Note: the PDK is modified. The flow below ran on ASAP7 with modified .lib files, in which the cells' delays, pin capacitances and power were randomly rescaled. The results are therefore not those of the original ASAP7. The other PDK files (.lef, .gds, wire RC) are unchanged.

[config.mk]
export PLATFORM = asap7
export DESIGN_NAME = ppu_load_scheduler
export DESIGN_NICKNAME = d
export VERILOG_FILES = /design/src/rtl/ppu_load_scheduler.sv
export SDC_FILE = /design/constraint.sdc
export NUM_CORES = 1
export LEC_CHECK = 0
export ABC_AREA = 0
export ABC_CLOCK_PERIOD_IN_PS = 380
export BUFFER_PORTS_ARGS = -buffer_cell BUFx2_ASAP7_75t_R
export CORE_MARGIN = 1
export CORE_UTILIZATION = 35
export CORNER = TC
export DETAILED_ROUTE_END_ITERATION = 6
export REMOVE_ABC_BUFFERS = 1
export SLEW_MARGIN = 20
export SYNTH_ARGS = -nofsm -noshare
export SYNTH_HDL_FRONTEND = slang
export SYNTH_SLANG_ARGS = --single-unit
export TC_NLDM_LIB_FILES = /design/modified/asap7sc7p5t_AO_RVT_TT_nldm_211120.lib /design/modified/asap7sc7p5t_INVBUF_RVT_TT_nldm_220122.lib /design/modified/asap7sc7p5t_OA_RVT_TT_nldm_211120.lib /design/modified/asap7sc7p5t_SIMPLE_RVT_TT_nldm_211120.lib /design/modified/asap7sc7p5t_SEQ_RVT_TT_nldm_220123.lib
[constraint.sdc]
# times in ps, capacitances in fF
create_clock -name clk -period 380 [get_ports clk]
set_input_delay 38 -clock clk [delete_from_list [all_inputs] [get_ports clk]]
set_output_delay 38 -clock clk [all_outputs]
set_load 2 [all_outputs]
[src/rtl/ppu_load_scheduler.sv]
// Frame-timing sequencer: dot/row counters, color and sprite load sequencing,
// VRAM read arbitration. Define PPU_SCHED_STATS_EN for the statistics counters.
module ppu_load_scheduler #(
  parameter int unsigned ROWS_VISIBLE     = 240,
  parameter int unsigned ROWS_TOTAL       = 262,
  parameter int unsigned COLS_TOTAL       = 341,
  parameter int unsigned SPRITE_START_COL = 257
) (
  input  logic        clk,
  input  logic        rst,
  input  logic        enable,
  output logic [8:0]  curr_row,
  output logic [8:0]  curr_col,
  output logic [8:0]  sprite_row,
  output logic        vblank,
  output logic        frame_start,
  output logic        color_start,
  input  logic        color_busy,
  output logic        sprite_start,
  input  logic        sprite_busy,
  input  logic        sprite_overflow,
  input  logic [15:0] color_vram_addr,
  input  logic [15:0] bg_vram_addr,
  output logic [15:0] vram_read_addr,
  output logic        color_grant,
  output logic        color_late,
  output logic        sprite_late,
  input  logic        err_clr,
  output logic [15:0] frame_count,
  output logic [7:0]  overflow_lines
);

  localparam logic [8:0] RV      = 9'(ROWS_VISIBLE);
  localparam logic [8:0] RV_M2   = 9'(ROWS_VISIBLE - 2);
  localparam logic [8:0] RT_LAST = 9'(ROWS_TOTAL - 1);
  localparam logic [8:0] CT_LAST = 9'(COLS_TOTAL - 1);
  localparam logic [8:0] SSC     = 9'(SPRITE_START_COL);

  localparam logic [1:0] C_IDLE  = 2'd0;
  localparam logic [1:0] C_START = 2'd1;
  localparam logic [1:0] C_HOLD  = 2'd2;
  localparam logic [1:0] C_WAIT  = 2'd3;

  localparam logic [2:0] S_IDLE  = 3'd0;
  localparam logic [2:0] S_START = 3'd1;
  localparam logic [2:0] S_HOLD  = 3'd2;
  localparam logic [2:0] S_WAIT  = 3'd3;
  localparam logic [2:0] S_PEND  = 3'd4;

  logic [8:0] row_q, row_d;
  logic [8:0] col_q, col_d;
  logic [8:0] srow_q, srow_d;
  logic [8:0] prow_q, prow_d;
  logic [8:0] next_row;
  logic [1:0] c_q, c_d;
  logic [2:0] s_q, s_d;
  logic       pv_q, pv_d;
  logic       fs_q, fs_d;
  logic       cl_q, cl_d;
  logic       sl_q, sl_d;
  logic       trig_c, trig_s;
  logic       c_idle, s_exit;

  assign next_row = (row_q == RT_LAST) ? '0 : row_q + 9'd1;
  assign c_idle   = (c_q == C_IDLE);
  assign trig_c   = enable && (row_q == RV) && (col_q == '0);
  assign trig_s   = enable && (col_q == SSC) &&
                    ((row_q == RT_LAST) || (row_q <= RV_M2));

  always_comb begin
    col_d = col_q;
    row_d = row_q;
    fs_d  = enable && (row_q == RT_LAST) && (col_q == CT_LAST);
    if (enable) begin
      if (col_q == CT_LAST) begin
        col_d = '0;
        row_d = next_row;
      end else begin
        col_d = col_q + 9'd1;
      end
    end
  end

  always_comb begin
    c_d = c_q;
    unique case (c_q)
      C_IDLE:  if (trig_c) c_d = C_START;
      C_START: c_d = C_HOLD;
      C_HOLD:  c_d = C_WAIT;
      C_WAIT:  if (!color_busy) c_d = C_IDLE;
      default: c_d = C_IDLE;
    endcase
  end

  always_comb begin
    s_d    = s_q;
    srow_d = srow_q;
    prow_d = prow_q;
    pv_d   = pv_q;
    s_exit = 1'b0;
    unique case (s_q)
      S_IDLE: begin
        if (trig_s) begin
          if (c_idle) begin
            s_d    = S_START;
            srow_d = next_row;
          end else begin
            s_d = S_PEND;
          end
        end
      end
      S_START: s_d = S_HOLD;
      S_HOLD:  s_d = S_WAIT;
      S_WAIT: begin
        if (!sprite_busy) begin
          s_exit = 1'b1;
          s_d    = (pv_q || trig_s) ? S_PEND : S_IDLE;
        end
      end
      S_PEND: begin
        if (c_idle) begin
          s_d    = S_START;
          srow_d = prow_q;
          pv_d   = 1'b0;
        end
      end
      default: s_d = S_IDLE;
    endcase
    // a trigger that cannot issue now becomes the single held request
    if (trig_s && !((s_q == S_IDLE) && c_idle)) begin
      pv_d   = 1'b1;
      prow_d = next_row;
    end
  end

  always_comb begin
    cl_d = cl_q;
    sl_d = sl_q;
    if (err_clr) begin
      cl_d = 1'b0;
      sl_d = 1'b0;
    end
    if ((row_q == RT_LAST) && (col_q == '0) && !c_idle) cl_d = 1'b1;
    if ((col_q == '0) && (row_q == srow_q) && (s_q != S_IDLE)) sl_d = 1'b1;
  end

  always_ff @(posedge clk) begin
    if (rst) begin
      row_q  <= '0;
      col_q  <= '0;
      srow_q <= '0;
      prow_q <= '0;
      c_q    <= C_IDLE;
      s_q    <= S_IDLE;
      pv_q   <= 1'b0;
      fs_q   <= 1'b0;
      cl_q   <= 1'b0;
      sl_q   <= 1'b0;
    end else begin
      row_q  <= row_d;
      col_q  <= col_d;
      srow_q <= srow_d;
      prow_q <= prow_d;
      c_q    <= c_d;
      s_q    <= s_d;
      pv_q   <= pv_d;
      fs_q   <= fs_d;
      cl_q   <= cl_d;
      sl_q   <= sl_d;
    end
  end

  assign curr_row       = row_q;
  assign curr_col       = col_q;
  assign sprite_row     = srow_q;
  assign vblank         = (row_q >= RV) && (row_q < RT_LAST);
  assign frame_start    = fs_q;
  assign color_start    = !rst && (c_q == C_START);
  assign sprite_start   = !rst && (s_q == S_START);
  assign color_grant    = !rst && !c_idle;
  assign vram_read_addr = color_grant ? color_vram_addr : bg_vram_addr;
  assign color_late     = cl_q;
  assign sprite_late    = sl_q;

`ifdef PPU_SCHED_STATS_EN
  logic [15:0] fc_q, fc_d;
  logic [7:0]  ol_q, ol_d;

  always_comb begin
    fc_d = fs_q ? fc_q + 16'd1 : fc_q;
    ol_d = ol_q;
    if (s_exit && sprite_overflow && (ol_q != 8'hff)) ol_d = ol_q + 8'd1;
  end

  always_ff @(posedge clk) begin
    if (rst) begin
      fc_q <= '0;
      ol_q <= '0;
    end else begin
      fc_q <= fc_d;
      ol_q <= ol_d;
    end
  end

  assign frame_count    = fc_q;
  assign overflow_lines = ol_q;
`else
  logic unused_stats;
  assign unused_stats   = sprite_overflow ^ s_exit;
  assign frame_count    = '0;
  assign overflow_lines = '0;
`endif

endmodule

[asap7_excerpts/config.mk]
# Some lines of asap7/config.mk
# A value set with ?= is a default, which the design's own settings replace.
export DONT_USE_CELLS          = *x1p*_ASAP7* *xp*_ASAP7*
export DONT_USE_CELLS          += SDF* ICG*
export IO_PLACER_H             ?= M4
export IO_PLACER_V             ?= M5
export MIN_ROUTING_LAYER       ?= M2
export MIN_CLK_ROUTING_LAYER   ?= M4
export MAX_ROUTING_LAYER       ?= M7
[asap7_excerpts/tech.lef]
# Some lines of asap7/lef/asap7_tech_1x_201209.lef
LAYER M2
  TYPE ROUTING ;
  DIRECTION HORIZONTAL ;
  WIDTH 0.018 ;
  PITCH 0.045 0.036 ;
END M2
LAYER M3
  TYPE ROUTING ;
  DIRECTION VERTICAL ;
  PITCH 0.036 ;
  WIDTH 0.018 ;
END M3
LAYER M4
  TYPE ROUTING ;
  DIRECTION HORIZONTAL ;
  PITCH 0.048 ;
  WIDTH 0.024 ;
END M4
LAYER M5
  TYPE ROUTING ;
  DIRECTION VERTICAL ;
  PITCH 0.048 ;
  WIDTH 0.024 ;
END M5
LAYER M6
  TYPE ROUTING ;
  DIRECTION HORIZONTAL ;
  PITCH 0.064 ;
  WIDTH 0.032 ;
END M6
LAYER M7
  TYPE ROUTING ;
  DIRECTION VERTICAL ;
  PITCH 0.064 ;
  WIDTH 0.032 ;
  TYPE ROUTING ;
  DIRECTION VERTICAL ;
END M7
# Some lines of asap7/lef/asap7sc7p5t_28_R_1x_220121a.lef
SITE asap7sc7p5t
  CLASS CORE ;
  SIZE 0.054 BY 0.270 ;
END asap7sc7p5t
[asap7_excerpts/setRC.tcl]
# Some lines of asap7/setRC.tcl
# Resistance in kohm and capacitance in fF, per um of wire. Final timing uses extracted values instead.
set_layer_rc -layer M2 -resistance 4.62311E-02 -capacitance 1.84542E-01
set_layer_rc -layer M3 -resistance 3.63251E-02 -capacitance 1.53955E-01
set_layer_rc -layer M4 -resistance 2.03083E-02 -capacitance 1.89434E-01
set_layer_rc -layer M5 -resistance 1.93005E-02 -capacitance 1.71593E-01
set_layer_rc -layer M6 -resistance 1.18619E-02 -capacitance 1.76146E-01
set_layer_rc -layer M7 -resistance 1.25311E-02 -capacitance 1.47030E-01
set_wire_rc -signal -resistance 3.23151E-02 -capacitance 1.73323E-01
set_wire_rc -clock -resistance 5.13971E-02 -capacitance 1.44549E-01
[asap7_excerpts/modified/cells.lib]
/* modified .lib: these are not the original PDK's values */
/* An excerpt, not the whole library; the values are the modified ones that the flow read. Cells:
   for some kinds of gate, the type with the most instances after synthesis of the first run. Some
   cells of the worst setup path after synthesis of the first run are included. Some of that path's
   arcs have their delay table, with only the index points near the path's slews and loads. The
   other tables are samples, cut to their first index points. Units and nominal conditions, the same
   in each file, are given once. Everything else is left out. */
/* /design/modified/asap7sc7p5t_AO_RVT_TT_nldm_211120.lib (modified) */
library (asap7sc7p5t_AO_RVT_TT_nldm_211120) {
  delay_model : table_lookup;
  capacitive_load_unit (1,ff);
  leakage_power_unit : "1pW";
  time_unit : "1ps";
  voltage_unit : "1V";
  input_threshold_pct_fall : 50;
  input_threshold_pct_rise : 50;
  nom_voltage : 0.7;
  output_threshold_pct_fall : 50;
  output_threshold_pct_rise : 50;
  slew_lower_threshold_pct_fall : 10;
  slew_lower_threshold_pct_rise : 10;
  slew_upper_threshold_pct_fall : 90;
  slew_upper_threshold_pct_rise : 90;
  lu_table_template (delay_template_7x7_x1) {
    variable_1 : input_net_transition;
    variable_2 : total_output_net_capacitance;
  }
  power_lut_template (power_template_7x7_x1) {
    variable_1 : input_transition_time;
    variable_2 : total_output_net_capacitance;
  }
  cell (AO21x1_ASAP7_75t_R) {
    area : 0.08748;
    leakage_power () {
      value : 139.533;
    }
    pin (Y) {
      direction : output;
      function : "(A1 * A2) + (B)";
      timing () {
        related_pin : "A1";
        timing_sense : positive_unate;
        timing_type : combinational;
        cell_rise (delay_template_7x7_x1) {
          index_1 ("5, 10, 20");
          index_2 ("0.72, 1.44, 2.88");
          values ( \
            "15.9871, 19.1249, 24.8267", \
            "17.0494, 20.1857, 25.8823", \
            "19.0007, 22.1403, 27.8485" \
          );
        }
      }
      internal_power () {
        related_pin : "B";
        when : "(!A1 * !A2)";
        rise_power (power_template_7x7_x1) {
          index_1 ("5, 10, 20");
          index_2 ("0.72, 1.44, 2.88");
          values ( \
            "0.116233, 0.120895, 0.124712", \
            "0.111449, 0.115848, 0.119805", \
            "0.106761, 0.110469, 0.115462" \
          );
        }
      }
    }
    pin (A1) {
      direction : input;
      capacitance : 0.644989;
    }
    pin (A2) {
      direction : input;
      capacitance : 0.661223;
    }
    pin (B) {
      direction : input;
      capacitance : 0.662055;
    }
  }
}
/* /design/modified/asap7sc7p5t_INVBUF_RVT_TT_nldm_220122.lib (modified) */
library (asap7sc7p5t_INVBUF_RVT_TT_nldm_211120) {
  lu_table_template (delay_template_7x7_x1) {
    variable_1 : input_net_transition;
    variable_2 : total_output_net_capacitance;
  }
  power_lut_template (power_template_7x7_x1) {
    variable_1 : input_transition_time;
    variable_2 : total_output_net_capacitance;
  }
  cell (BUFx2_ASAP7_75t_R) {
    area : 0.0729;
    leakage_power () {
      value : 152.797;
    }
    pin (Y) {
      direction : output;
      function : "A";
      internal_power () {
        related_pin : "A";
        rise_power (power_template_7x7_x1) {
          index_1 ("5, 10");
          index_2 ("1.44, 2.88");
          values ( \
            "0.1512, 0.15843", \
            "0.148029, 0.154659" \
          );
        }
      }
    }
    pin (A) {
      direction : input;
      capacitance : 0.518251;
    }
  }
  cell (BUFx6f_ASAP7_75t_R) {
    area : 0.1458;
    pin (Y) {
      direction : output;
      function : "A";
      timing () {
        related_pin : "A";
        timing_sense : positive_unate;
        timing_type : combinational;
        cell_rise (delay_template_7x7_x1) {
          index_1 ("10, 20, 40");
          index_2 ("5.76, 11.52");
          values ( \
            "25.8059, 31.6402", \
            "30.3211, 36.1311", \
            "37.2513, 43.1251" \
          );
        }
      }
    }
    pin (A) {
      direction : input;
      capacitance : 1.16678;
    }
  }
  cell (INVx1_ASAP7_75t_R) {
    area : 0.04374;
    leakage_power () {
      value : 46.5545;
    }
    pin (Y) {
      direction : output;
      function : "!A";
      timing () {
        related_pin : "A";
        timing_sense : negative_unate;
        timing_type : combinational;
        cell_rise (delay_template_7x7_x1) {
          index_1 ("5, 10");
          index_2 ("0.72, 1.44, 2.88");
          values ( \
            "6.56179, 9.34919, 14.7967", \
            "8.26439, 11.0351, 16.4473" \
          );
        }
      }
    }
    pin (A) {
      direction : input;
      capacitance : 0.576533;
    }
  }
}
/* /design/modified/asap7sc7p5t_OA_RVT_TT_nldm_211120.lib (modified) */
library (asap7sc7p5t_OA_RVT_TT_nldm_211120) {
  lu_table_template (delay_template_7x7_x1) {
    variable_1 : input_net_transition;
    variable_2 : total_output_net_capacitance;
  }
  cell (OA211x2_ASAP7_75t_R) {
    area : 0.11664;
    pin (Y) {
      direction : output;
      function : "(A1 * B * C) + (A2 * B * C)";
      timing () {
        related_pin : "A1";
        timing_sense : positive_unate;
        timing_type : combinational;
        cell_rise (delay_template_7x7_x1) {
          index_1 ("20, 40");
          index_2 ("1.44, 2.88, 5.76");
          values ( \
            "30.5091, 34.6449, 41.5378", \
            "36.2462, 40.3988, 47.3054" \
          );
        }
      }
    }
    pin (A1) {
      direction : input;
      capacitance : 0.497854;
    }
    pin (A2) {
      direction : input;
      capacitance : 0.527246;
    }
    pin (B) {
      direction : input;
      capacitance : 0.401688;
    }
    pin (C) {
      direction : input;
      capacitance : 0.412543;
    }
  }
  cell (OA21x2_ASAP7_75t_R) {
    area : 0.10206;
    leakage_power () {
      value : 149.37;
    }
    pin (Y) {
      direction : output;
      function : "(A1 * B) + (A2 * B)";
    }
    pin (A1) {
      direction : input;
      capacitance : 0.565778;
    }
    pin (A2) {
      direction : input;
      capacitance : 0.596589;
    }
    pin (B) {
      direction : input;
      capacitance : 0.584107;
    }
  }
}
/* /design/modified/asap7sc7p5t_SIMPLE_RVT_TT_nldm_211120.lib (modified) */
library (asap7sc7p5t_SIMPLE_RVT_TT_nldm_211120) {
  lu_table_template (delay_template_7x7_x1) {
    variable_1 : input_net_transition;
    variable_2 : total_output_net_capacitance;
  }
  cell (AND2x2_ASAP7_75t_R) {
    area : 0.08748;
    leakage_power () {
      value : 143.795;
    }
    pin (Y) {
      direction : output;
      function : "(A * B)";
    }
    pin (A) {
      direction : input;
      capacitance : 0.517159;
    }
    pin (B) {
      direction : input;
      capacitance : 0.563165;
    }
  }
  cell (AND5x2_ASAP7_75t_R) {
    area : 0.2916;
    pin (Y) {
      direction : output;
      function : "(A * B * C * D * E)";
      timing () {
        related_pin : "D";
        timing_sense : positive_unate;
        timing_type : combinational;
        cell_rise (delay_template_7x7_x1) {
          index_1 ("10, 20, 40");
          index_2 ("5.76, 11.52");
          values ( \
            "50.1005, 63.0947", \
            "52.2855, 65.273", \
            "55.8067, 68.8012" \
          );
        }
      }
    }
    pin (A) {
      direction : input;
      capacitance : 1.06723;
    }
    pin (B) {
      direction : input;
      capacitance : 1.0154;
    }
    pin (C) {
      direction : input;
      capacitance : 1.04627;
    }
    pin (D) {
      direction : input;
      capacitance : 1.01395;
    }
    pin (E) {
      direction : input;
      capacitance : 1.00038;
    }
  }
  cell (NAND2x1_ASAP7_75t_R) {
    area : 0.08748;
    leakage_power () {
      value : 106.746;
    }
    pin (Y) {
      direction : output;
      function : "(!A) + (!B)";
      timing () {
        related_pin : "A";
        timing_sense : negative_unate;
        timing_type : combinational;
        cell_rise (delay_template_7x7_x1) {
          index_1 ("5, 10");
          index_2 ("0.72, 1.44");
          values ( \
            "9.75447, 12.5408", \
            "11.3669, 14.2448" \
          );
        }
      }
    }
    pin (A) {
      direction : input;
      capacitance : 0.950576;
    }
    pin (B) {
      direction : input;
      capacitance : 0.950718;
    }
  }
  cell (NOR2x1_ASAP7_75t_R) {
    area : 0.08748;
    leakage_power () {
      value : 88.6278;
    }
    pin (Y) {
      direction : output;
      function : "(!A * !B)";
      timing () {
        related_pin : "A";
        timing_sense : negative_unate;
        timing_type : combinational;
        cell_rise (delay_template_7x7_x1) {
          index_1 ("5, 10");
          index_2 ("0.72, 1.44, 2.88");
          values ( \
            "8.07165, 10.5117, 15.3186", \
            "9.37932, 11.8386, 16.6705" \
          );
        }
      }
    }
    pin (A) {
      direction : input;
      capacitance : 1.19162;
    }
    pin (B) {
      direction : input;
      capacitance : 1.21044;
    }
  }
  cell (OR3x1_ASAP7_75t_R) {
    area : 0.08748;
    leakage_power () {
      value : 163.986;
    }
    pin (Y) {
      direction : output;
      function : "(A) + (B) + (C)";
      timing () {
        related_pin : "A";
        timing_sense : positive_unate;
        timing_type : combinational;
        cell_rise (delay_template_7x7_x1) {
          index_1 ("5, 10, 20");
          index_2 ("0.72, 1.44, 2.88");
          values ( \
            "11.442, 14.0739, 19.0754", \
            "12.8831, 15.51, 20.5194", \
            "15.3556, 17.9889, 23.0038" \
          );
        }
      }
    }
    pin (A) {
      direction : input;
      capacitance : 0.632915;
    }
    pin (B) {
      direction : input;
      capacitance : 0.591776;
    }
    pin (C) {
      direction : input;
      capacitance : 0.592082;
    }
  }
  cell (TIELOx1_ASAP7_75t_R) {
    area : 0.04374;
    leakage_power () {
      value : 2.26816;
    }
    pin (L) {
      direction : output;
      function : "0";
    }
  }
  cell (XNOR2x2_ASAP7_75t_R) {
    area : 0.16038;
    leakage_power () {
      value : 376.094;
    }
    pin (Y) {
      direction : output;
      function : "(A * B) + (!A * !B)";
      timing () {
        related_pin : "A";
        timing_sense : positive_unate;
        timing_type : combinational;
        when : "B";
        cell_rise (delay_template_7x7_x1) {
          index_1 ("5, 10");
          index_2 ("1.44, 2.88");
          values ( \
            "20.5566, 24.0258", \
            "21.6404, 25.1092" \
          );
        }
      }
    }
    pin (A) {
      direction : input;
      capacitance : 0.787851;
    }
    pin (B) {
      direction : input;
      capacitance : 0.761682;
    }
  }
}
/* /design/modified/asap7sc7p5t_SEQ_RVT_TT_nldm_220123.lib (modified) */
library (asap7sc7p5t_SEQ_RVT_TT_nldm_220123) {
  lu_table_template (delay_template_7x7) {
    variable_1 : input_net_transition;
    variable_2 : total_output_net_capacitance;
  }
  power_lut_template (passive_power_template_7x1) {
    variable_1 : input_transition_time;
  }
  cell (DFFHQNx1_ASAP7_75t_R) {
    area : 0.2916;
    leakage_power () {
      value : 234.332;
    }
    pin (QN) {
      direction : output;
      function : "IQN";
      timing () {
        related_pin : "CLK";
        timing_sense : non_unate;
        timing_type : rising_edge;
        cell_rise (delay_template_7x7) {
          index_1 ("5, 10");
          index_2 ("0.72, 1.44");
          values ( \
            "67.0464, 74.0147", \
            "69.5142, 76.4903" \
          );
        }
      }
    }
    pin (CLK) {
      direction : input;
      capacitance : 0.541199;
      internal_power () {
        when : "(!D * !QN)";
        fall_power (passive_power_template_7x1) {
          index_1 ("5, 10");
          values ( \
            "0.700081, 0.695894" \
          );
        }
      }
    }
    pin (D) {
      direction : input;
      capacitance : 0.637057;
    }
    ff (IQN,IQNN) {
      clocked_on : "CLK";
      next_state : "!D";
    }
  }
}
(results with the modified .lib)
-- The excerpt's cells in the synthesized netlist of the first run
- cells by type (cell type ; number ; total area (um^2)):
    DFFHQNx1 ; 45 ; 13.122
    BUFx2 ; 39 ; 2.843
    INVx1 ; 39 ; 1.706
    AO21x1 ; 33 ; 2.887
    AND2x2 ; 28 ; 2.449
    OA21x2 ; 24 ; 2.449
    NAND2x1 ; 23 ; 2.012
    NOR2x1 ; 19 ; 1.662
    OR3x1 ; 18 ; 1.575
    XNOR2x2 ; 16 ; 2.566
    OA211x2 ; 11 ; 1.283
    BUFx6f ; 5 ; 0.729
    AND5x2 ; 1 ; 0.292
    TIELOx1 ; 1 ; 0.044
    other types (18) ; 72 ; 7.975
    total ; 374 ; 43.594

-- Worst setup path after synthesis of the first run, arc by arc
Ideal clock, no wire load.
- kind: flip-flop to flip-flop
- launch clock arrival: 0.0 ps
- arcs (cell type ; timing arc ; transitions ; input slew (ps) ; fanout ; output load (fF) ; cell delay (ps) ; arrival at the output (ps)):
    DFFHQNx1 ; CLK to QN ; rise to rise ; 0.0 ; 1 ; 1.17 ; 68.9 ; 68.9
    BUFx6f ; A to Y ; rise to rise ; 31.7 ; 9 ; 6.31 ; 34.9 ; 103.8
    AND4x2 ; B to Y ; rise to rise ; 19.4 ; 3 ; 2.79 ; 41.5 ; 145.3
    AND5x2 ; D to Y ; rise to rise ; 23.9 ; 8 ; 6.20 ; 54.0 ; 199.2
    OA211x2 ; A1 to Y ; rise to rise ; 37.1 ; 1 ; 1.17 ; 34.6 ; 233.9
    BUFx6f ; A to Y ; rise to rise ; 13.6 ; 9 ; 7.07 ; 28.7 ; 262.6
    BUFx12f ; A to Y ; rise to rise ; 20.1 ; 10 ; 10.14 ; 30.4 ; 293.0
    OA211x2 ; A2 to Y ; rise to rise ; 17.9 ; 1 ; 0.64 ; 27.0 ; 320.0
- data arrival time: 320.0 ps
- data required time: 351.1 ps
- setup slack: 31.1 ps

(results with the modified .lib)
==> results_dict.tcl, run 1 <==
set metrics [dict create \
    die_h_um 13.2 \
    clkTransAtPathRegs_ps 40 \
    synth_simple_gate_area_share_pct 29.5 \
    critical_path_required_ps 447 \
    hold_class "in -> reg" \
    period_share_pct 98.4 \
    synth_compound_area_share_pct 20.9 \
    grt-ovfl-total 0 \
    drcViolationCount 0 \
    grt_pass1_wl_um 1610 \
    vias 3566 \
    slew-limit-headroom_pct 47.7 \
    vias_per_cell 6.27 \
    synth-seq-cells 45 \
    hold_viol 0 \
    synth.avg_cell_area_sq_um 0.117 \
    crit_family "simple AND/OR/NAND/NOR gates" \
    vdd_drop_max_mv 2.23 \
    layout_commonest_cell "BUFx2" \
    fmax_mhz 2670 \
    synth_comb_area_leader "simple AND/OR/NAND/NOR gates" \
    port_buffers 87 \
    slowest_delay_ps 89 \
    core_region_area_sq_um 123 \
    drt-total-wl_um 1040 \
    dp_hpwl_um 808 \
    syn-cell-area_sq_um 43.6 \
    period_needed_ps 374 \
    fin_ws_ps 6.12 \
    area_growth_pct 23.3 \
    syn-instance-count 374 \
    drtIter0Drc 55 \
    outcome "completed" \
    wl_per_cell_um 1.82 \
    final-setup-viol-count 0 \
    crit_buf_inv 1 \
    p_total_w 0.000291 \
    most-common-layout-cells "94 x BUFx2, 44 x DFFHQNx1, 37 x INVx1, 35 x BUFx3, 33 x AO21x1" \
    ant_nets 0 \
    synth_area_leaders "DFFHQNx1 30%, AO21x1 6.6%, BUFx2 6.5%" \
    p_per_area_mw_per_mm2 5410 \
    clk_latency_ps 84 \
    place_area_sq_um 51.3 \
    fin_setup_tns_ps 0 \
    synth_adder_area_share_pct 0 \
    cts-root-buf "BUFx4" \
    grt_pass1_vias 3255 \
    worst_pin_slew_ps 167 \
    fp.dieW_um 13.2 \
    cp-end-kind "flip-flop" \
    drtPass1Iterations 3 \
    clkSinkCount 45 \
    holdWs_ps 10.3 \
    synth_top_area_cell "DFFHQNx1" \
    clock_skew_ps 6.12 \
    drv_cap 0 \
    cp_slowest_cell "DFFHQNx1" \
    clockBufferDepth 2 \
    routabilityCongestion 0.546 \
    die-area_sq_um 173 \
    drive_above_1_share_pct 47.4 \
    power_leakage_nw 62.9 \
    num_rows 41 \
    criticalPathCategory "reg -> reg" \
    final_area_sq_um 53.8 \
    yosysWarningCount 1 \
    critPathMaxFanout 18 \
    cts_buffers 5 \
    finalMaxSlewViolations 0 \
    critPathArrivalTime_ps 441 \
    synth.distinct_cells 32 \
    synth_seq_area_share_pct 30.1 \
    synth_top_cell_area_share_pct 30.1 \
    grt_util_all_layers_pct 7.11 \
    diodes 0 \
    path_cells "BUFx3 > AND4x2 > AND5x2 > OA211x2 > AND3x1 > OA21x2" \
    nNetsFinal 525 \
    place_worst_setup_slack_ps 15.4 \
    crit_path_start_kind "flip-flop" \
    initial_core_util_pct 35.4 \
    cts_tree "built" \
    grt_start_max_net_pins 25 \
    synth_xor_xnor_area_share_pct 5.89 \
    ioPinCount 113 \
    h-tree-depth 2 \
]
cell families (layout without fill, tap and decap cells):
group,after synthesis,after routing
and+or+nand+nor,136,136
buffers and inverters,88,178
other,1,24
AOI/OAI and AO/OA,88,88
xor gates and xnor gates,16,16
DFF,45,45
final timing paths:
path	slack [ps]	startpoint	endpoint	cells after the start
worst max-delay path	6	curr_row[5]	prow_q[6]	6
worst min-delay path	10	enable	curr_col[0]	4
worst max register to register	6	curr_row[5]	prow_q[6]	6
worst min register to register	73	prow_q[8]	prow_q[8]	2
cells in the mapped netlist (all sizes together):
master,n
AOI211,1
DFFHQN,45
OA211,11
BUF,48
OR4,4
OA21,24
OR3,18
AND2,28
NAND2,24
AO32,3
TIELO,1
NOR2,19
XNOR2,16
OR5,4
AOI21,5
OR2,6
AO21,33
AND3,17
AND5,6
AO31,1
NAND3,2
INV,40
NOR3,2
AND4,6
OAI21,10
metrics by stage:
step,cells,utilization (%)
floorplan,349,-
CTS,563,43.2
finish,569,43.7
global route,569,43.7
global placement,542,41.7
detailed placement,542,41.7
power breakdown:
part           leakage, nW  switching, W  internal [W]   total, W
logic                 51.9     0.0000189     0.0000203  0.0000392
registers             10.1    0.00000144      0.000172   0.000174
clock network        0.925     0.0000542     0.0000240  0.0000782
final cells by class:
class | instances | area [sq um]
fill | 673 | 69.4
multi-input combinational | 240 | 24.6
sequential | 45 | 13.1
timing repair buffer | 130 | 10.1
tap | 82 | 2.39
inverter | 40 | 1.79
tie | 24 | 1.05
clock buffer | 5 | 0.510
clock inverter | 3 | 0.248
state kept, by name, indices dropped and copies added (netlist names), 2 cells and up:
register / cells
sprite_row: 9
curr_row: 9
c_q: 2
prow_q: 9
curr_col: 9
s_q: 3
worst reg2reg max path, stage delays in order, from the launching register on:
cell	delay (ps)
DFFHQNx1	89
BUFx3	35
AND4x2	43
AND5x2	57
OA211x2	71
AND3x1	41
OA21x2	22
per-layer routing:
layer	up-vias	wire length, um	track usage (%)
M1	1428	-	-
M2	1845	434	16.8
M3	243	468	13.7
M4	50	105	2.34
M5	0	28	1.86
M6	0	0	0
M7	-	0	0
what timing repair did:
action,4_1_cts,5_1_grt
gates resized for setup,1,4
pin swaps,0,3
setup buffers,6,6
hold buffers,7,0
setup endpoints to repair,18,20
hold endpoints to repair,9,0
(Power assumes the default switching activity.)
==> inputs of run 2 (changes only) <==
CAP_MARGIN = 20   (was not set)
CORE_ASPECT_RATIO = 1.5   (was not set)
CORE_UTILIZATION = 52   (was 35)
PLACE_DENSITY = 0.82   (was not set)
(results with the modified .lib)
==> run 2 against run 1 <==
Net effect: via count rose by 0.87%; sequential power barely moved; core utilization rose by 22 points; total power fell by 0.40%; worst setup slack improved by 1.1 ps; final cell count fell by 0.35%; design area fell by 0.22%; count of clock-buffer cells in the layout rose by 1; die area fell by 28%; register-to-register slack barely moved; sequential cell count did not move; critical path depth rose by 1; critical path type unchanged; largest cell class unchanged.
==> results_dict.tcl, run 2 (synthesized netlist as in run 1, its figures left out) <==
set metrics [dict create \
    diodes 0 \
    finalMaxSlewViolations 0 \
    grt_util_all_layers_pct 9.73 \
    rsz0062_at_grt "false" \
    p_int_w 0.000219 \
    drtPass1Iterations 3 \
    worst_pin_slew_ps 179 \
    p_sw_w 0.0000707 \
    layout_commonest_cell "BUFx2" \
    p_total_w 0.000290 \
    crit_path_start_kind "flip-flop" \
    drtIter0Drc 69 \
    fmax_mhz 2680 \
    vias 3597 \
    hold_viol 0 \
    cts_buffers 5 \
    p_per_area_mw_per_mm2 5400 \
    ant_nets 0 \
    die_h_um 13.2 \
    h-tree-depth 2 \
    criticalPathCategory "reg -> reg" \
    wl_per_cell_um 1.77 \
    final-setup-viol-count 0 \
    clockPowerShare_pct 26.6 \
    power_leakage_nw 62.7 \
    clockBufferDepth 2 \
    cp-end-kind "flip-flop" \
    drv_cap 0 \
    initial_core_util_pct 53.2 \
    routabilityCongestion 0.522 \
    r2r_start "curr_row[6]" \
    vias_per_cell 6.34 \
    most-common-layout-cells "93 x BUFx2, 45 x DFFHQNx1, 38 x INVx1, 33 x BUFx3, 32 x AO21x1" \
    vdd_drop_max_mv 2.16 \
    grt-ovfl-total 0 \
    period_needed_ps 373 \
    cts-root-buf "BUFx4" \
    place_area_sq_um 51.5 \
    startpoint "curr_row[6]" \
    fp.dieW_um 9.48 \
    period_share_pct 98.1 \
    drive_above_1_share_pct 47.0 \
    dp_hpwl_um 779 \
    critical_path_required_ps 451 \
    grt_pass1_vias 3411 \
    clkTransAtPathRegs_ps 38 \
    cts_tree "built" \
    clkSinkCount 45 \
    outcome "completed" \
    num_rows 41 \
    grt_start_max_net_pins 26 \
    critPathArrivalTime_ps 444 \
    drt-total-wl_um 1010 \
    fin_setup_tns_ps 0 \
    p_seq_share_pct 59.8 \
    min-delay-start "enable" \
    hold_class "in -> reg" \
    die-area_sq_um 125 \
    swShare_pct 24.4 \
    grt_pass1_wl_um 1570 \
    power_frac_comb_pct 13.6 \
    area_growth_pct 23.0 \
    nNetsFinal 523 \
    slew-limit-headroom_pct 43.9 \
    critPathMaxFanout 16 \
    final_area_sq_um 53.6 \
    core_region_area_sq_um 81.9 \
    ioPinCount 113 \
    clock_skew_ps 4.63 \
    clk_latency_ps 83 \
    port_buffers 87 \
    drcViolationCount 0 \
]
==> run 2: cell types whose count changed in the layout (fill, tap and decap cells not counted) <==
cell | before | now
BUFx6f | 1 | 2
INVx3 | 1 | 0
AO21x1 | 33 | 32
BUFx4 | 5 | 6
DFFHQNx1 | 44 | 45
DFFHQNx2 | 1 | 0
BUFx2 | 94 | 93
INVx1 | 37 | 38
AO21x2 | 0 | 1
BUFx3 | 35 | 33
INVx4 | 2 | 1
==> run 2: final cells by class <==
type	instances	area, sq um
Clock buffer	6	0.612
Clock inverter	2	0.146
Fill cell	473	28.3
Inverter	40	1.78
Multi-Input combinational cell	240	24.6
Sequential cell	45	13.1
Tap cell	82	2.39
Tie cell	24	1.05
Timing Repair Buffer	128	9.96
==> run 2: routing by layer <==
metal | vias up | GRT usage (%) | routed length (um)
M7 | - | 0 | 0
M1 | 1424 | - | -
M6 | 0 | 0 | 0
M4 | 53 | 3.49 | 119
M3 | 237 | 21.3 | 516
M5 | 0 | 3.46 | 37
M2 | 1883 | 18.9 | 331
==> run 2: what timing repair did <==
action,in CTS,in global routing
setup buffers,8,2
hold buffers,6,0
resized for setup,6,0
cloned,1,0
hold endpoints to repair,14,0
setup endpoints to repair,18,19
==> run 2: path summary, 6_finish.rpt <==
kind                 end  slack, ps  cells after the start
max            prow_q[6]          7                      7
min          curr_col[0]          9                      4
max reg2reg    prow_q[6]          7                      7
min reg2reg    prow_q[8]         74                      2
==> run 2: through the flow <==
stage	hold WS (ps)	setup slack (ps)	utilization [%]	cells
after floorplan	28.5	11.2	-	349
after global placement	69.4	28.4	62.9	544
after detailed placement	69.9	24.5	62.9	544
after CTS	5.17	0.525	65.5	567
after global routing	5.02	0.209	65.5	567
final	9.29	7.17	65.5	567
==> run 2: critical path: stages, from the launching register on <==
cell      delay [ps]
DFFHQNx1          91
BUFx3             42
OR4x1             40
OA211x2           43
OA211x2           62
BUFx3             51
NOR2x1            11
OA21x2            21
==> run 2: power by group through the flow <==
stage	clock, W	sequential, W	combinational, W
final	0.0000770	0.000173	0.0000394
after global routing	0.0000822	0.000173	0.0000412
after CTS	0.0000777	0.000173	0.0000393
after detailed placement	0	0.000181	0.0000382
after global placement	0	0.000181	0.0000379
after floorplan	0	0.000182	0.0000233
==> inputs of run 3 (changes only) <==
SETUP_SLACK_MARGIN = 15.0   (was not set)
(results with the modified .lib)
==> run 3 against run 2 <==
Net effect: sequential cell count stayed put; count of clock-buffer cells in the layout stayed put; fmax is 1.9% lower; critical endpoint is now vram_read_addr[10]; largest power group unchanged; final cell count is 2.3% higher; the run now ends with negative setup slack unresolved; clock skew is 0.20 ps higher; core utilization is 2.3 points higher; register-to-register slack better by 8 ps; via count is 1.4% higher.
==> results_dict.tcl, run 3 (synthesized netlist as in run 1, its figures left out) <==
set metrics [dict create \
    outcome "complete, but fails checks" \
    violations "negative setup slack" \
    vias_per_cell 6.29 \
    final-setup-viol-count 1 \
    ioPinCount 113 \
    worst_pin_slew_ps 177 \
    drcViolationCount 0 \
    grt_pass1_vias 3472 \
    fmax_mhz 2630 \
    dp_hpwl_um 779 \
    slowest_delay_ps 86 \
    top_layer "M5" \
    power_frac_comb_pct 14.4 \
    critPathMaxFanout 8 \
    vias 3649 \
    power_leakage_nw 67.3 \
    criticalPathCategory "reg -> out" \
    cp-end-kind "output pin" \
    clk_latency_ps 83 \
    h-tree-depth 2 \
    num_rows 41 \
    nNetsFinal 536 \
    most-common-layout-cells "76 x BUFx2, 62 x BUFx3, 45 x DFFHQNx1, 37 x INVx1, 32 x AO21x1" \
    dr_wl_m4_um 117 \
    core_region_area_sq_um 81.9 \
    p_int_w 0.000221 \
    finalMaxSlewViolations 0 \
    clkSinkCount 45 \
    fin_setup_tns_ps -0.237 \
    fin_ws_ps -0.237 \
    crit_path_start_kind "flip-flop" \
    area_growth_pct 27.4 \
    clock_skew_ps 4.82 \
    m3RoutedLength_um 557 \
    period_share_pct 100 \
    critical_path_required_ps 342 \
    cts-root-buf "BUFx4" \
    drtPass1Iterations 4 \
    cts_buffers 5 \
    crit_family "buffers and inverters" \
    drive_above_1_share_pct 48.8 \
    clockPowerShare_pct 26.3 \
    clockBufferDepth 2 \
    p_per_area_mw_per_mm2 5260 \
    hold_viol 0 \
    p_seq_share_pct 59.3 \
    fp.dieW_um 9.48 \
    ant_nets 0 \
    final_util_pct 67.8 \
    drt-total-wl_um 1060 \
    rsz0062_at_grt "true" \
    crit_top_cell "BUFx3" \
    wl_per_cell_um 1.83 \
    slew-limit-headroom_pct 44.7 \
    routabilityCongestion 0.522 \
    grt_start_max_net_pins 26 \
    holdWs_ps 9.08 \
    hold_class "in -> reg" \
    p_sw_w 0.0000713 \
    grt_util_all_layers_pct 10.1 \
    grt_pass1_wl_um 1620 \
    swShare_pct 24.4 \
    cp_slowest_cell "DFFHQNx1" \
    final_area_sq_um 55.5 \
    clkTransAtPathRegs_ps 39 \
    path_cells "BUFx3 > AO21x2 > BUFx6f > AND2x2 > AO21x1 > BUFx3" \
    initial_core_util_pct 53.2 \
    cts_tree "built" \
    nFillCells 460 \
    grt-ovfl-total 0 \
    drtIter0Drc 67 \
    vdd_drop_max_mv 2.17 \
    diodes 0 \
    crit_buf_inv 3 \
    port_buffers 87 \
    layout_commonest_cell "BUFx2" \
    die_h_um 13.2 \
    wl_m2_um 347 \
    die-area_sq_um 125 \
    period_needed_ps 380 \
    drv_cap 0 \
    critPathArrivalTime_ps 342 \
    place_area_sq_um 51.5 \
]
## run 3: cell count changes in the layout (fill, tap and decap cells not counted), moves of 7 or more
cell,delta
AND2x4,+7
AND2x2,-7
BUFx2,-17
BUFx3,+29
## run 3: final timing paths
kind / cells past startpoint / end / slack [ps] / startpoint
worst min register to register: 2 / prow_q[8] / 74 / prow_q[8]
worst min-delay path: 4 / curr_col[0] / 9 / enable
worst max-delay path: 6 / vram_read_addr[10] / -0.2 / c_q[1]
worst max register to register: 7 / prow_q[0] / 15 / curr_row[4]
## run 3: worst min-delay path: cells and delay by family
kind / cells / cell delay [ps]
buffers and inverters: 2 / 48
and+or+nand+nor: 2 / 34
## run 3: final cells by class
type	instances	area, sq um	area share (%)
clock buffer	6	0.612	1.10
clock inverter	2	0.146	0.263
inverter	40	1.79	3.23
multi-input combinational	240	25.0	45.0
sequential	45	13.1	23.6
tap	82	2.39	4.31
tie	24	1.05	1.89
timing repair buffer	141	11.4	20.5
## run 3: power by group through the flow
stage | Combinational, W | Clock [W] | Sequential, W
floorplan | 0.0000233 | 0 | 0.000182
global placement | 0.0000379 | 0 | 0.000181
detailed placement | 0.0000382 | 0 | 0.000181
CTS | 0.0000406 | 0.0000777 | 0.000173
global route | 0.0000440 | 0.0000822 | 0.000173
finish | 0.0000422 | 0.0000769 | 0.000173
## run 3: routing by layer
metal | global-route usage (%) | vias to the layer above
M7 | 0 | -
M6 | 0 | 0
M5 | 3.46 | 0
M4 | 3.39 | 60
M3 | 22.4 | 239
M2 | 19.4 | 1900
M1 | - | 1450
## run 3: repair_timing
action / CTS / global route
setup buffers: 15 / 6
setup endpoints to repair: 18 / 27
endpoints found under the hold margin: 14 / 0
gates resized for setup: 24 / 8
hold buffers: 6 / 0
cloned: 1 / 0
pin swaps: 2 / 8
## run 3: metrics by stage
step	std cells	setup WS [ps]	power (W)
after floorplan	349	11.2	0.000205
after global placement	544	28.4	0.000219
after detailed placement	544	24.5	0.000219
after CTS	574	2.88	0.000292
after global routing	580	-11.1	0.000299
final	580	-0.237	0.000292
